[config.mk]
export PLATFORM = asap7
export DESIGN_NAME = vp_centroid
export DESIGN_NICKNAME = d
export VERILOG_FILES = /design/src/rtl/vp_centroid.sv
export SDC_FILE = /design/constraint.sdc
export NUM_CORES = 1
export LEC_CHECK = 0
export ABC_AREA = 1
export BUFFER_PORTS_ARGS = -buffer_cell BUFx2_ASAP7_75t_R
export CORE_ASPECT_RATIO = 1.1
export CORE_MARGIN = 1
export CORE_UTILIZATION = 65
export CORNER = WC
export DETAILED_ROUTE_END_ITERATION = 7
export GPL_TIMING_DRIVEN = 0
export PLACE_DENSITY_LB_ADDON = 0.15
export SETUP_SLACK_MARGIN = 20.0
export SYNTH_ARGS = -nofsm -noshare
export SYNTH_HDL_FRONTEND = slang
export SYNTH_SLANG_ARGS = --single-unit
[constraint.sdc]
# times in ps, capacitances in fF
create_clock -name clk -period 1522 [get_ports clk]
set_input_delay 76.1 -clock clk [delete_from_list [all_inputs] [get_ports clk]]
set_output_delay 76.1 -clock clk [all_outputs]
set_load 1 [all_outputs]
[src/rtl/vp_centroid.sv]
// Object centroid tracker: sums mask-pixel coordinates over a frame, divides at frame end,
// publishes the centroid and draws a cross marker at it on the passing video.
module vp_centroid #(
    parameter int          H_SIZE       = 1280,
    parameter int          V_SIZE       = 720,
    parameter int          COORD_W      = 11,
    parameter int          SUM_W        = 32,
    parameter int          CNT_W        = 21,
    parameter int          MARKER_HALF  = 8,
    parameter logic [23:0] MARKER_COLOR = 24'hFF0000
) (
    input  logic               clk,
    input  logic               rst_n,
    input  logic [23:0]        pixel_in,
    input  logic               de_in,
    input  logic               h_sync_in,
    input  logic               v_sync_in,
    output logic [23:0]        pixel_out,
    output logic               de_out,
    output logic               h_sync_out,
    output logic               v_sync_out,
    output logic [COORD_W-1:0] x_c,
    output logic [COORD_W-1:0] y_c,
    output logic               c_found,
    output logic               c_valid
);

    localparam int                 BIT_W  = $clog2(SUM_W);
    localparam logic [COORD_W-1:0] X_MAX  = COORD_W'(H_SIZE - 1);
    localparam logic [COORD_W-1:0] Y_MAX  = COORD_W'(V_SIZE - 1);
    localparam logic [COORD_W:0]   HALF_C = (COORD_W + 1)'(MARKER_HALF);
    localparam logic [BIT_W-1:0]   LAST_BIT = BIT_W'(SUM_W - 1);

    typedef enum logic [2:0] {IDLE, CHECK, DIV_X, DIV_Y, DONE} state_e;

    // Video pipeline and position tracking
    logic [23:0]        pixel_q;
    logic               de_q, hs_q, vs_q;
    logic [COORD_W-1:0] x_q, y_q, x_d, y_d;

    // Accumulation and frame snapshot
    logic [SUM_W-1:0]   sum_x_q, sum_y_q, snap_sx_q, snap_sy_q;
    logic [CNT_W-1:0]   cnt_q, snap_cnt_q;
    logic               armed_q;

    // Divider FSM and results
    state_e             state_q;
    logic [SUM_W-1:0]   div_num_q;
    logic [CNT_W-1:0]   div_rem_q;
    logic [BIT_W-1:0]   bit_q;
    logic [COORD_W-1:0] quo_x_q, x_c_q, y_c_q;
    logic               c_found_q, c_valid_q;

    logic de_fall, vs_rise, frame_end;
    assign de_fall   = de_q & ~de_in;
    assign vs_rise   = v_sync_in & ~vs_q;
    // A partial frame seen after reset is never reported; the first vsync edge only arms.
    assign frame_end = vs_rise & armed_q;

    always_comb begin
        // NOTE: defaults first so every path assigns both outputs; otherwise latches are inferred.
        x_d = x_q;
        y_d = y_q;
        if (vs_rise) begin
            x_d = '0;
            y_d = '0;
        end else if (de_in) begin
            x_d = (x_q == X_MAX) ? x_q : x_q + COORD_W'(1);
        end else if (de_fall) begin
            x_d = '0;
            y_d = (y_q == Y_MAX) ? y_q : y_q + COORD_W'(1);
        end
    end

    logic signed [COORD_W:0] dx, dy;
    logic        [COORD_W:0] adx, ady;
    logic                    hit;
    assign dx  = $signed({1'b0, x_q}) - $signed({1'b0, x_c_q});
    assign dy  = $signed({1'b0, y_q}) - $signed({1'b0, y_c_q});
    assign adx = dx[COORD_W] ? $unsigned(-dx) : $unsigned(dx);
    assign ady = dy[COORD_W] ? $unsigned(-dy) : $unsigned(dy);
    assign hit = c_found_q & de_in &
                 (((x_q == x_c_q) && (ady <= HALF_C)) || ((y_q == y_c_q) && (adx <= HALF_C)));

    always_ff @(posedge clk or negedge rst_n) begin
        if (!rst_n) begin
            pixel_q <= '0;
            de_q    <= 1'b0;
            hs_q    <= 1'b0;
            vs_q    <= 1'b0;
            x_q     <= '0;
            y_q     <= '0;
        end else begin
            // NOTE: non-blocking so every register samples pre-edge values regardless of order.
            pixel_q <= hit ? MARKER_COLOR : pixel_in;
            de_q    <= de_in;
            hs_q    <= h_sync_in;
            vs_q    <= v_sync_in;
            x_q     <= x_d;
            y_q     <= y_d;
        end
    end

    always_ff @(posedge clk or negedge rst_n) begin
        if (!rst_n) begin
            sum_x_q    <= '0;
            sum_y_q    <= '0;
            cnt_q      <= '0;
            snap_sx_q  <= '0;
            snap_sy_q  <= '0;
            snap_cnt_q <= '0;
            armed_q    <= 1'b0;
        end else if (vs_rise) begin
            snap_sx_q  <= sum_x_q;
            snap_sy_q  <= sum_y_q;
            snap_cnt_q <= cnt_q;
            sum_x_q    <= '0;
            sum_y_q    <= '0;
            cnt_q      <= '0;
            armed_q    <= 1'b1;
        end else if (de_in && pixel_in[0]) begin
            sum_x_q <= sum_x_q + SUM_W'(x_q);
            sum_y_q <= sum_y_q + SUM_W'(y_q);
            cnt_q   <= cnt_q + CNT_W'(1);
        end
    end

    // One restoring-division step: shift in the next dividend bit, subtract if it fits.
    logic [CNT_W:0]   rem_sh;
    logic [CNT_W-1:0] rem_nx;
    logic [SUM_W-1:0] num_nx;
    logic             div_ge;
    assign rem_sh = {div_rem_q, div_num_q[SUM_W-1]};
    assign div_ge = rem_sh >= {1'b0, snap_cnt_q};
    assign rem_nx = div_ge ? (rem_sh[CNT_W-1:0] - snap_cnt_q) : rem_sh[CNT_W-1:0];
    assign num_nx = {div_num_q[SUM_W-2:0], div_ge};

    always_ff @(posedge clk or negedge rst_n) begin
        if (!rst_n) begin
            state_q   <= IDLE;
            div_num_q <= '0;
            div_rem_q <= '0;
            bit_q     <= '0;
            quo_x_q   <= '0;
            x_c_q     <= '0;
            y_c_q     <= '0;
            c_found_q <= 1'b0;
            c_valid_q <= 1'b0;
        end else begin
            c_valid_q <= 1'b0;
            if (frame_end) begin
                state_q <= CHECK;
            end else begin
                case (state_q)
                    IDLE: state_q <= IDLE;
                    CHECK: begin
                        if (snap_cnt_q == '0) begin
                            state_q <= DONE;
                        end else begin
                            div_num_q <= snap_sx_q;
                            div_rem_q <= '0;
                            bit_q     <= '0;
                            state_q   <= DIV_X;
                        end
                    end
                    DIV_X: begin
                        if (bit_q == LAST_BIT) begin
                            quo_x_q   <= num_nx[COORD_W-1:0];
                            div_num_q <= snap_sy_q;
                            div_rem_q <= '0;
                            bit_q     <= '0;
                            state_q   <= DIV_Y;
                        end else begin
                            div_num_q <= num_nx;
                            div_rem_q <= rem_nx;
                            bit_q     <= bit_q + BIT_W'(1);
                        end
                    end
                    DIV_Y: begin
                        div_num_q <= num_nx;
                        div_rem_q <= rem_nx;
                        bit_q     <= bit_q + BIT_W'(1);
                        if (bit_q == LAST_BIT) state_q <= DONE;
                    end
                    DONE: begin
                        if (snap_cnt_q != '0) begin
                            x_c_q     <= quo_x_q;
                            y_c_q     <= div_num_q[COORD_W-1:0];
                            c_found_q <= 1'b1;
                        end else begin
                            c_found_q <= 1'b0;
                        end
                        c_valid_q <= 1'b1;
                        state_q   <= IDLE;
                    end
                    default: state_q <= IDLE;
                endcase
            end
        end
    end

    assign pixel_out  = pixel_q;
    assign de_out     = de_q;
    assign h_sync_out = hs_q;
    assign v_sync_out = vs_q;
    assign x_c        = x_c_q;
    assign y_c        = y_c_q;
    assign c_found    = c_found_q;
    assign c_valid    = c_valid_q;

endmodule

# ---- Word level (Yosys, flattened, before mapping)
# Index checks and enable logic that the tools add are counted.
dict set report classes {
  mul 0
  bitwise_logic 8
  shift 0
  add_sub_neg 11
  div 0
  muxes 35
  reduce_logical 17
  magnitude_cmp 3
  eq_ne 15
}
# operator n
set op_table {}
lappend op_table {{two-way mux 32 bit} 6}
lappend op_table {{two-way mux 21 bit} 5}
lappend op_table {{one-hot mux 32 bit (3 select lines)} 1}
lappend op_table {{two-way mux 11 bit} 8}
lappend op_table {{adder 32 x 11 -> 32 bit} 2}
lappend op_table {{one-hot mux 21 bit (3 select lines)} 1}
lappend op_table {{less-or-equal comparator 12 x 4 -> 1 bit, second input constant} 2}
lappend op_table {{two-way mux 12 bit} 2}
lappend op_table {{two-way mux 24 bit} 1}
lappend op_table {{negation 12 bit} 2}
lappend op_table {{subtractor 11 x 11 -> 12 bit} 2}
lappend op_table {{adder 11 x 1 -> 11 bit, second input constant} 2}
lappend op_table {{== test 11 bit} 2}
lappend op_table {{>= comparator 22 x 21 -> 1 bit} 1}
lappend op_table {{adder 21 x 1 -> 21 bit, second input constant} 1}
lappend op_table {{logical NOT 21 bit} 1}
lappend op_table {{nonzero test 21 bit} 1}
lappend op_table {{subtractor 21 bit} 1}
lappend op_table {{one-hot mux 5 bit (3 select lines)} 1}
lappend op_table {{two-way mux 3 bit} 4}
lappend op_table {{AND reduction 3 bit} 4}
lappend op_table {{== test 11 x 10 -> 1 bit, second input constant} 1}
lappend op_table {{== test 11 bit, second input constant} 1}
lappend op_table {{two-way mux 5 bit} 2}
lappend op_table {{other kinds (17)} 35}
dict set report word_totals {
  wordCells 111
  mem_count 0
  mem_bits_rw 0
  out_inout_bits 51
  input_bits 29
  rom_bits 0
  latch_bits 0
  register_bits 316
}

# ---- Logic depth before layout (Yosys ltp)
# Gate-level depths: netlist of run 1.
dict set report logic_depth {
  ltp_word 8
  mapped_depth 18
  mapped_depth_nobuf 18
}

# ---- Least setup slack after synthesis of run 1
# Ideal clock, no wire load.
dict set report synth_timing {
  path_type {reg2reg}
  start {register y_q[9]}
  end {register pixel_q[10] (netlist: pixel_out[10])}
  arrival_time_ps 610.1
  path_stages_with_launch 17
  t_required_ps 1484.2
  n_path_buf 1
  path_slack_ps 874.2
  period_less_slack_ps 647.8
  setup_ps 37.8
  path_cell_list {DFFASRHQNx1 > INVx2 > NOR2x1 > NOR2x1 > AND2x2 > AND2x2 > INVx1 > OAI21x1 > NOR2x1 > AOI21x1 > NOR2x1 > NAND3x1 > NOR2x1 > NAND2x1 > NAND2x2 > BUFx12f > AOI21x1}
}
dict set report synth_via {
  elab_chain_len 8
  word_cells_on_any_way 10
  cone_classes {add/sub: 2; order compare: 1; eq/ne: 1; mux: 2; bitwise: 1; reduce/logical: 3}
}
# element line
set synth_rtl {}
lappend synth_rtl {{from (decl)} 39} ;# logic [COORD_W-1:0] x_q, y_q, x_d, y_d;
lappend synth_rtl {{from (signal assigned)} 100} ;# y_q <= y_d;
lappend synth_rtl {{subtractor 11 x 11 -> 12 bit} 79} ;# assign dy = $signed({1'b0, y_q}) - $signed({1'b0, y_c_q});
lappend synth_rtl {{negation 12 bit} 81} ;# assign ady = dy[COORD_W] ? $unsigned(-dy) : $unsigned(dy);
lappend synth_rtl {{two-way mux 12 bit} 81}
lappend synth_rtl {{less-or-equal comparator 12 x 4 -> 1 bit} 83} ;# (((x_q == x_c_q) && (ady <= HALF_C)) || ((y_q == y_c_q) && (adx <= HALF_C)));
lappend synth_rtl {{logical AND 1 bit} 83}
lappend synth_rtl {{logical OR 1 bit *} 83}
lappend synth_rtl {{AND 1 bit *} 82} ;# assign hit = c_found_q & de_in &
lappend synth_rtl {{two-way mux 24 bit *} 95} ;# pixel_q <= hit ? MARKER_COLOR : pixel_in;
lappend synth_rtl {{to (signal assigned)} 95}
lappend synth_rtl {{to (decl)} 37} ;# logic [23:0] pixel_q;
# Mark *: on every way between the ends. The rest lies on a longest branch, timed or not.
# A chain may end at the register's enable or synchronous reset.

# ---- Worst setup path in the final report of run 1
dict set report layout_timing {
  start {register x_q[0]}
  end {register sum_x_q[20]}
}
dict set report layout_via {
  elab_chain_len 3
}
# element line
set layout_rtl {}
lappend layout_rtl {{from (decl)} 39}
lappend layout_rtl {{from (signal assigned)} 91} ;# x_q <= '0;
lappend layout_rtl {{from (signal assigned)} 99} ;# x_q <= x_d;
lappend layout_rtl {{adder 32 x 11 -> 32 bit} 122} ;# sum_x_q <= sum_x_q + SUM_W'(x_q);
lappend layout_rtl {{two-way mux 32 bit} 121} ;# end else if (de_in && pixel_in[0]) begin
lappend layout_rtl {{two-way mux 32 bit} 113} ;# end else if (vs_rise) begin
lappend layout_rtl {{to (signal assigned)} 122}
lappend layout_rtl {{to (decl)} 42} ;# logic [SUM_W-1:0] sum_x_q, sum_y_q, snap_sx_q, snap_sy_q;
# No other way between the ends. The select of a mux whose other input is x is not followed.

==> results of run 1 <==
==> cell usage in the layout (no fill, tap or decap), types with 3 or more instances in the layout <==
cell type / n
INVx1: 374
DFFASRHQNx1: 316
TIEHIx1: 316
NOR2x1: 303
AO21x1: 231
BUFx2: 227
NAND2x1: 146
AOI21x1: 99
AND3x1: 82
OAI21x1: 73
AND2x2: 71
OA21x2: 53
XOR2x2: 50
XNOR2x2: 36
OR3x1: 23
OAI22x1: 21
AO221x1: 19
AO32x1: 18
OA211x2: 17
BUFx16f: 16
OA22x2: 12
INVx2: 11
NAND3x1: 11
NOR3x1: 10
MAJx2: 9
AND4x1: 9
AO22x1: 8
OR4x1: 8
BUFx8: 7
OR2x2: 6
AOI22x1: 6
BUFx24: 5
INVx3: 4
BUFx6f: 4
AOI211x1: 4
FAx1: 4
BUFx10: 4
AND5x1: 3
AOI221x1: 3
==> synthesized netlist by cell type (19+ instances only) <==
| master | instances |
|---|---|
| AO21x1 | 231 |
| XNOR2x2 | 36 |
| OAI21x1 | 73 |
| AND2x2 | 71 |
| OAI22x1 | 21 |
| XOR2x2 | 50 |
| OA21x2 | 53 |
| OR3x1 | 23 |
| BUFx2 | 98 |
| AOI21x1 | 99 |
| NAND2x1 | 146 |
| INVx1 | 374 |
| AND3x1 | 82 |
| DFFASRHQNx1 | 316 |
| NOR2x1 | 303 |
| AO221x1 | 19 |
==> routing by layer <==
metal	part of all wire (%)	global-route usage (%)	up-vias
M2	33	32.33	11080
M7	0	0	-
M5	1.6	1.888	0
M1	-	-	7474
M3	53	31.21	1450
M6	0	0	0
M4	12	1.999	80
==> registers in the layout, indices dropped and copies added, names as in the netlist, 21 cells and up <==
name	cells
cnt_q	21
div_num_q	32
div_rem_q	21
pixel_out	24
snap_cnt_q	21
snap_sx_q	32
snap_sy_q	32
sum_x_q	32
sum_y_q	32
==> cells by family (layout without fill, tap and decap cells) <==
family                   Yosys count  count (layout)  share of synthesized area (%)
AND/OR/NAND/NOR                  674             674                          21.52
AO/OA/AOI/OAI                    565             565                          21.48
buffers and inverters            493             660                          8.976
flip-flops                       316             316                          42.31
XOR/XNOR                          88              88                          4.995
adder cells (fa/ha/maj)           13              13                         0.7055
other                              1             316                        0.01545
==> final cells by class <==
cell class              instances  area [um^2]
well taps                     160        4.666
flip-flops and latches        316        119.8
clock buffers                  28        7.144
tie cells                     316        13.82
fillers                      2210        108.3
clock inverters                 5       0.4228
plain buffers                 106        8.252
inverters                     387        17.16
multi-input cells            1340        137.9
repair buffers                134        11.77
==> worst max path at each step <==
stage	end	slack (ps)	depth (start not counted)
after floorplan	pixel_out[10]$_DFF_PN0_	874	16
after global placement	h_sync_out$_DFF_PN0_	440	1
after detailed placement	sum_x_q[21]$_DFFE_PN0P_	794	11
after CTS	sum_x_q[20]$_DFFE_PN0P_	780	12
after global routing	sum_x_q[20]$_DFFE_PN0P_	748	12
final	sum_x_q[20]$_DFFE_PN0P_	775	12
==> through the flow <==
stage               cell area, um^2  total power (W)  util, %
finish                        320.9        0.0007574    74.76
global route                  320.9        0.0007852    74.76
CTS                           320.8        0.0007561    74.74
detailed placement            309.6        0.0006119    72.13
global placement              307.3        0.0006043    71.60
floorplan                     296.9        0.0005504        -
==> repair_timing <==
action                    in CTS  in global routing
hold endpoints to repair      69                  1
hold buffers                  49                  1
setup buffers                  0                  0
==> tightest hold or removal path, cell delays in order <==
cell	delay, ps
BUFx2	24
BUFx2	27
INVx1	13
AOI21x1	12
==> power by group through the flow <==
stage	clock network, W	logic, W	registers [W]
finish	0.000143	0.000401	0.000213
global route	0.000150	0.000420	0.000215
detailed placement	0	0.000396	0.000216
CTS	0.000144	0.000399	0.000213
global placement	0	0.000388	0.000216
floorplan	0	0.000341	0.000210
==> out/metrics.csv, run 1 <==
stage,metric,value,unit
power_and_ir_drop,intPower,0.0004327,W
die,fp.dieW,21.90,um
power_and_ir_drop,p_comb_share,52.9,%
critical_path,critPathArrivalTime,857,ps
critical_path,slowest_delay,104,ps
placed_design,pre_cts_slack,794.2,ps
power_and_ir_drop,ir_drop,0.001668,V
hold_path,worstHoldStart,pixel_in[10],
power_and_ir_drop,power.density,2360,mW/mm^2
critical_path,path_buf_inv,1,
route,first_iter_violations,653,
global_routing,grt_overflow,0,
hold_path,min_to,pixel_out[10]$_DFF_PN0_,
power_and_ir_drop,clkPwrFrac,18.9,%
timing,relSlewSlack,40.14,%
clock_network,clkSinkCount,316,
logic_synthesis,netlist_area,283.1,um^2
die,io_pins,80,
clock_network,cts_buffers,19,
route,wl_per_cell,2.145,um
clock_network,cts_tree,done,
clock_network,clk_latency,127,ps
cells_and_area,area_growth,13.34,%
critical_path,crit_path_frequent_cell,NAND2x1,
cells_and_area,nets,2653,
cells_and_area,drive_above_1_share,20.59,%
logic_synthesis,synth_top_area_share,42.31,%
critical_path,slowest_stage,DFFASRHQNx1,
hold_path,hold_path_class,in -> reg,
global_routing,grt_use_total,13.87,%
die,die_h,23.89,um
power_and_ir_drop,p_leak,3194,nW
route,dr_wl_m4,732,um
logic_synthesis,yosysTopAreaCell,DFFASRHQNx1,
critical_path,r2r_start,x_q[0]$_DFFE_PN0P_,
die,die-area,523.1,um^2
clock_network,clock_path_buffers,3,
logic_synthesis,syn_inst,2150,
logic_synthesis,yosys_most_used_dff,DFFASRHQNx1,
timing,grt_setup_unrepaired,false,
global_routing,grt_max_degree,67,
placed_design,place_congestion,0.6225,
route,wl_m3,3.196,mm
logic_synthesis,ys_types,43,
timing,setup_slack,774.7,ps
power_and_ir_drop,p_sw_share,42.45,%
global_routing,grt_pass1_wl,9.433,mm
timing,fmax,1.338,GHz
logic_synthesis,ys_ff_latch,316,
critical_path,path_max_fanout,7,
timing,period_share,49.10,%
logic_synthesis,synth.area.top_cells,"DFFASRHQNx1, NOR2x1, AO21x1",
route,vias,20090,
placed_design,numPortBuffers,79,
run,cap_violations,0,
cells_and_area,final_cells,2792,
critical_path,endpoint_kind,flip-flop,
die,start_util,65.96,%
route,avgViaCountPerCell,7.195,
critical_path,rrSetupSlack,775,ps
timing,clock_skew,12.07,ps
timing,hold_viol,0,
logic_synthesis,synthArstFlopShare,100.0,%
placed_design,dp_hpwl,4.628,mm
logic_synthesis,syn-mean-instance-area,0.1317,um^2
status,status,finished clean,
power_and_ir_drop,seqPwrFrac,28.1,%
timing,tightest_slew,191.5,ps
logic_synthesis,yosysSeqAreaShare,42.31,%
hold_path,whs_path_depth,4,
timing,setup_viol,0,
die,core-area,429.2,um^2
critical_path,r2r_cells,12,
timing,period_minus_slack,747.3,ps
clock_network,root_buffer,BUFx8,
critical_path,start_kind,flip-flop,
logic_synthesis,yosys_warnings,1,
placed_design,place_inst,2709,
clock_network,htree_levels,1,
power_and_ir_drop,p_switching,0.0003215,W
route,postRouteAntennaNets,0,
die,rows,80,
critical_path,cp_top_family,simple AND/OR/NAND/NOR gates,
timing,holdWs,3.360,ps
critical_path,r2r_end,sum_x_q[20]$_DFFE_PN0P_,
route,firstDrtPassIters,4,
critical_path,critPathKind,reg -> reg,
timing,final_max_slew_viol_count,0,
route,wl_m2,1.965,mm
route,routed_wl,5.990,mm
critical_path,cp_cell_sequence,INVx1 > NAND2x1 > FAx1 > FAx1 > OR3x1 > AOI21x1 > AND4x1 > NAND2x1 > NOR2x1 > NAND2x1 > NAND2x1 > NOR2x1,
critical_path,cp-startpoint,x_q[0]$_DFFE_PN0P_,
timing,setup_tns,0,ps
route,route.detailed.drc,0,
cells_and_area,antennaDiodeCount,0,
clock_network,clkTransAtPathRegs,22,ps
global_routing,first_global_vias,18420,
critical_path,worstPathRequired,1632,ps
Power figures use the tool's default switching activity.
==> inputs of run 2 (changes only) <==
CORE_UTILIZATION = 57   (was 65)
clock period = 675 ps   (was 1522 ps; I/O delays follow)
==> run 2 against run 1 <==
Compared with the run above:
- first-iteration DRC count down 28%
- non-clock buffer count increased by 141
- global-route usage fell by 0.99 points
- final area grew 3.8%
- total power rose by 130%
- clock-buffer cell count down 2
- maximum frequency is 16% higher
- register-to-register slack worse by 740 ps
- worst hold slack gained 1.4 ps
==> out/metrics.csv, run 2 (synthesized netlist as in run 1, its figures left out) <==
stage,metric,value,unit,change
status,status,finished clean,,
global_routing,grt_use_total,12.88,%,-0.99 points
cells_and_area,fin_util,67.59,%,-7.2 points
power_and_ir_drop,p_sw_share,42.43,%,about the same
critical_path,critPathArrivalTime,731,ps,-126 ps
global_routing,first_global_vias,18730,,+1.7%
route,wl_per_cell,2.148,um,+0.11%
placed_design,dpl_cell_area,309.5,um^2,about the same
cells_and_area,layout_common_cells,"INVx1, BUFx2, DFFASRHQNx1, TIEHIx1, NOR2x1",,
die,start_util,57.45,%,-8.5 points
hold_path,hold_path_class,in -> reg,,
cells_and_area,nets,2794,,+5.3%
timing,grt_setup_unrepaired,true,,
clock_network,cts_tree,done,,
critical_path,slowest_delay,117,ps,+13 ps
timing,tightest_slew,189.6,ps,-1.981 ps
critical_path,worstPathRequired,761,ps,-871 ps
clock_network,clkSinkCount,316,,unchanged
critical_path,crit_path_frequent_cell,AOI21x1,,
die,die_h,25.37,um,+6.2%
global_routing,grt_overflow,0,,unchanged
placed_design,dp_hpwl,4.606,mm,-0.49%
clock_network,cts_buffers,19,,unchanged
power_and_ir_drop,clkPwrFrac,18.0,%,-0.9 points
power_and_ir_drop,p_switching,0.0007516,W,+130%
cells_and_area,drive_above_1_share,25.51,%,+4.9 points
timing,clock_skew,13.36,ps,+1.292 ps
critical_path,endpoint_kind,flip-flop,,
clock_network,htree_levels,1,,unchanged
clock_network,clk_latency,127,ps,about the same
route,routed_wl,6.323,mm,+5.6%
route,route.detailed.drc,0,,unchanged
cells_and_area,final_area,333.1,um^2,+3.8%
critical_path,path_buf_inv,3,,+2
die,io_pins,80,,unchanged
power_and_ir_drop,intPower,0.001016,W,+130%
timing,setup_viol,0,,unchanged
critical_path,critPathKind,reg -> reg,,
route,vias,20660,,+2.8%
critical_path,cp_cell_sequence,INVx2 > NOR2x1 > AOI21x1 > OAI21x1 > AOI21x1 > OAI21x1 > BUFx6f > OR3x1 > AND2x2 > NAND3x1 > NOR2x1 > NAND2x1 > NAND2x2 > BUFx12f > AOI21x1,,
timing,fmax,1.550,GHz,+16%
die,rows,86,,+7.5%
die,fp.dieW,23.25,um,+6.2%
timing,period_minus_slack,645.0,ps,-102.3 ps
route,dr_wl_m4,686,um,-6.3%
critical_path,slowest_stage,DFFASRHQNx1,,
cells_and_area,area_growth,17.64,%,
global_routing,grt_pass1_wl,9.807,mm,+4.0%
power_and_ir_drop,power.density,5318,mW/mm^2,+130%
timing,hold_viol,0,,unchanged
route,wl_m3,3.397,mm,+6.3%
timing,period_share,95.56,%,+46 points
cells_and_area,antennaDiodeCount,0,,unchanged
route,postRouteAntennaNets,0,,unchanged
route,first_iter_violations,470,,-28%
critical_path,start_kind,flip-flop,,
clock_network,clock_path_buffers,3,,unchanged
route,avgViaCountPerCell,7.016,,-2.5%
placed_design,place_congestion,0.5774,,-7.2%
cells_and_area,mostFrequentLayoutCell,INVx1,,
route,wl_m2,2.180,mm,+11%
critical_path,path_max_fanout,10,,+3
clock_network,clkTransAtPathRegs,23,ps,about the same
placed_design,numPortBuffers,79,,unchanged
power_and_ir_drop,ir_drop,0.003531,V,+110%
die,core-area,492.8,um^2,+15%
power_and_ir_drop,p_comb_share,55.3,%,+2.4 points
die,die-area,589.9,um^2,+13%
critical_path,cp_top_family,simple AND/OR/NAND/NOR gates,,
timing,relSlewSlack,40.76,%,+0.62 points
global_routing,grt_max_degree,77,,+15%
route,firstDrtPassIters,5,,+1
run,cap_violations,0,,unchanged
cells_and_area,nFillCells,2555,,+16%
clock_network,root_buffer,BUFx8,,
power_and_ir_drop,p_leak,3423,nW,+7.2%
power_and_ir_drop,seqPwrFrac,26.7,%,-1.4 points
timing,final_max_slew_viol_count,0,,unchanged
==> run 2: changes by cell type in the layout (fill, tap and decap cells not counted), moves of 2 or more <==
cell	change
NOR2x1	-5
INVx2	+7
BUFx2	+109
NOR2x2	+5
INVx3	-2
INVx4	+4
BUFx3	+22
BUFx6f	+12
NAND2x2	+10
NAND2x1	-10
BUFx8	-2
INVx1	-7
==> run 2: metrics by stage <==
| step | setup TNS (ps) | std cells | hold slack (ps) | worst slack [ps] | power, W |
|---|---|---|---|---|---|
| 2_1_floorplan | 0 | 2465 | 5.502 | 27.16 | 0.001238 |
| 3_3_place_gp | -115447 | 2716 | 41.12 | -394.0 | 0.001364 |
| 3_5_place_dp | -1295 | 2720 | 41.27 | -56.74 | 0.001376 |
| 4_1_cts | 0 | 2884 | 0.1265 | 20.47 | 0.001725 |
| 5_1_grt | 0 | 2944 | 0.3649 | 4.142 | 0.001836 |
| 6_report | 0 | 2944 | 4.721 | 29.98 | 0.001771 |
==> run 2: repair_timing <==
action,4_1_cts,5_1_grt
endpoints found under the setup margin,70,64
pin swaps,13,35
endpoints found under the hold margin,127,0
setup buffers,44,60
hold buffers,88,0
gates cloned,0,0
==> run 2: layout make-up <==
cell class	instances	area (um^2)	area share [%]
tap	172	5.016	1.506
inverter	387	17.28	5.187
tie	316	13.82	4.150
sequential	316	119.8	35.97
timing repair buffer	275	22.42	6.733
clock inverter	6	0.4957	0.1488
clock buffer	26	6.794	2.040
buffer	106	8.661	2.600
multi-input combinational	1340	138.8	41.67
==> run 2: layer usage <==
metal  GRT usage [%]  part of all wire [%]  up-vias
M1                 -                     -     7754
M5             1.252                  0.93        0
M7                 0                     0        -
M2             30.35                    34    11520
M6                 0                     0        0
M3             28.88                    54     1320
M4             1.811                    11       67
==> run 2: tightest hold or removal path: cells and delay by family <==
kind / cells / cell delay [ps]
simple gates: 1 / 10
buf+inv: 5 / 111
==> run 2: worst paths after layout <==
kind / depth (start not counted) / to / slack (ps) / from
setup / recovery: 15 / pixel_out[13]$_DFF_PN0_ / 30 / y_c[4]$_DFFE_PN0P_
hold / removal: 6 / pixel_out[21]$_DFF_PN0_ / 5 / pixel_in[21]
setup reg to reg: 15 / pixel_out[13]$_DFF_PN0_ / 30 / y_c[4]$_DFFE_PN0P_
hold reg to reg: 1 / div_num_q[18]$_DFFE_PN0P_ / 83 / div_num_q[18]$_DFFE_PN0P_
max in group asynchronous: 6 / snap_sx_q[14]$_DFFE_PN0P_ / 506 / rst_n
min in group asynchronous: 5 / pixel_out[10]$_DFF_PN0_ / 9 / rst_n
==> run 2: power by group through the flow <==
stage	combinational, W	clock [W]	sequential (W)
6_report	0.000979	0.000319	0.000473
5_1_grt	0.00103	0.000333	0.000477
4_1_cts	0.000930	0.000321	0.000474
3_5_place_dp	0.000891	0	0.000486
3_3_place_gp	0.000877	0	0.000487
2_1_floorplan	0.000766	0	0.000472
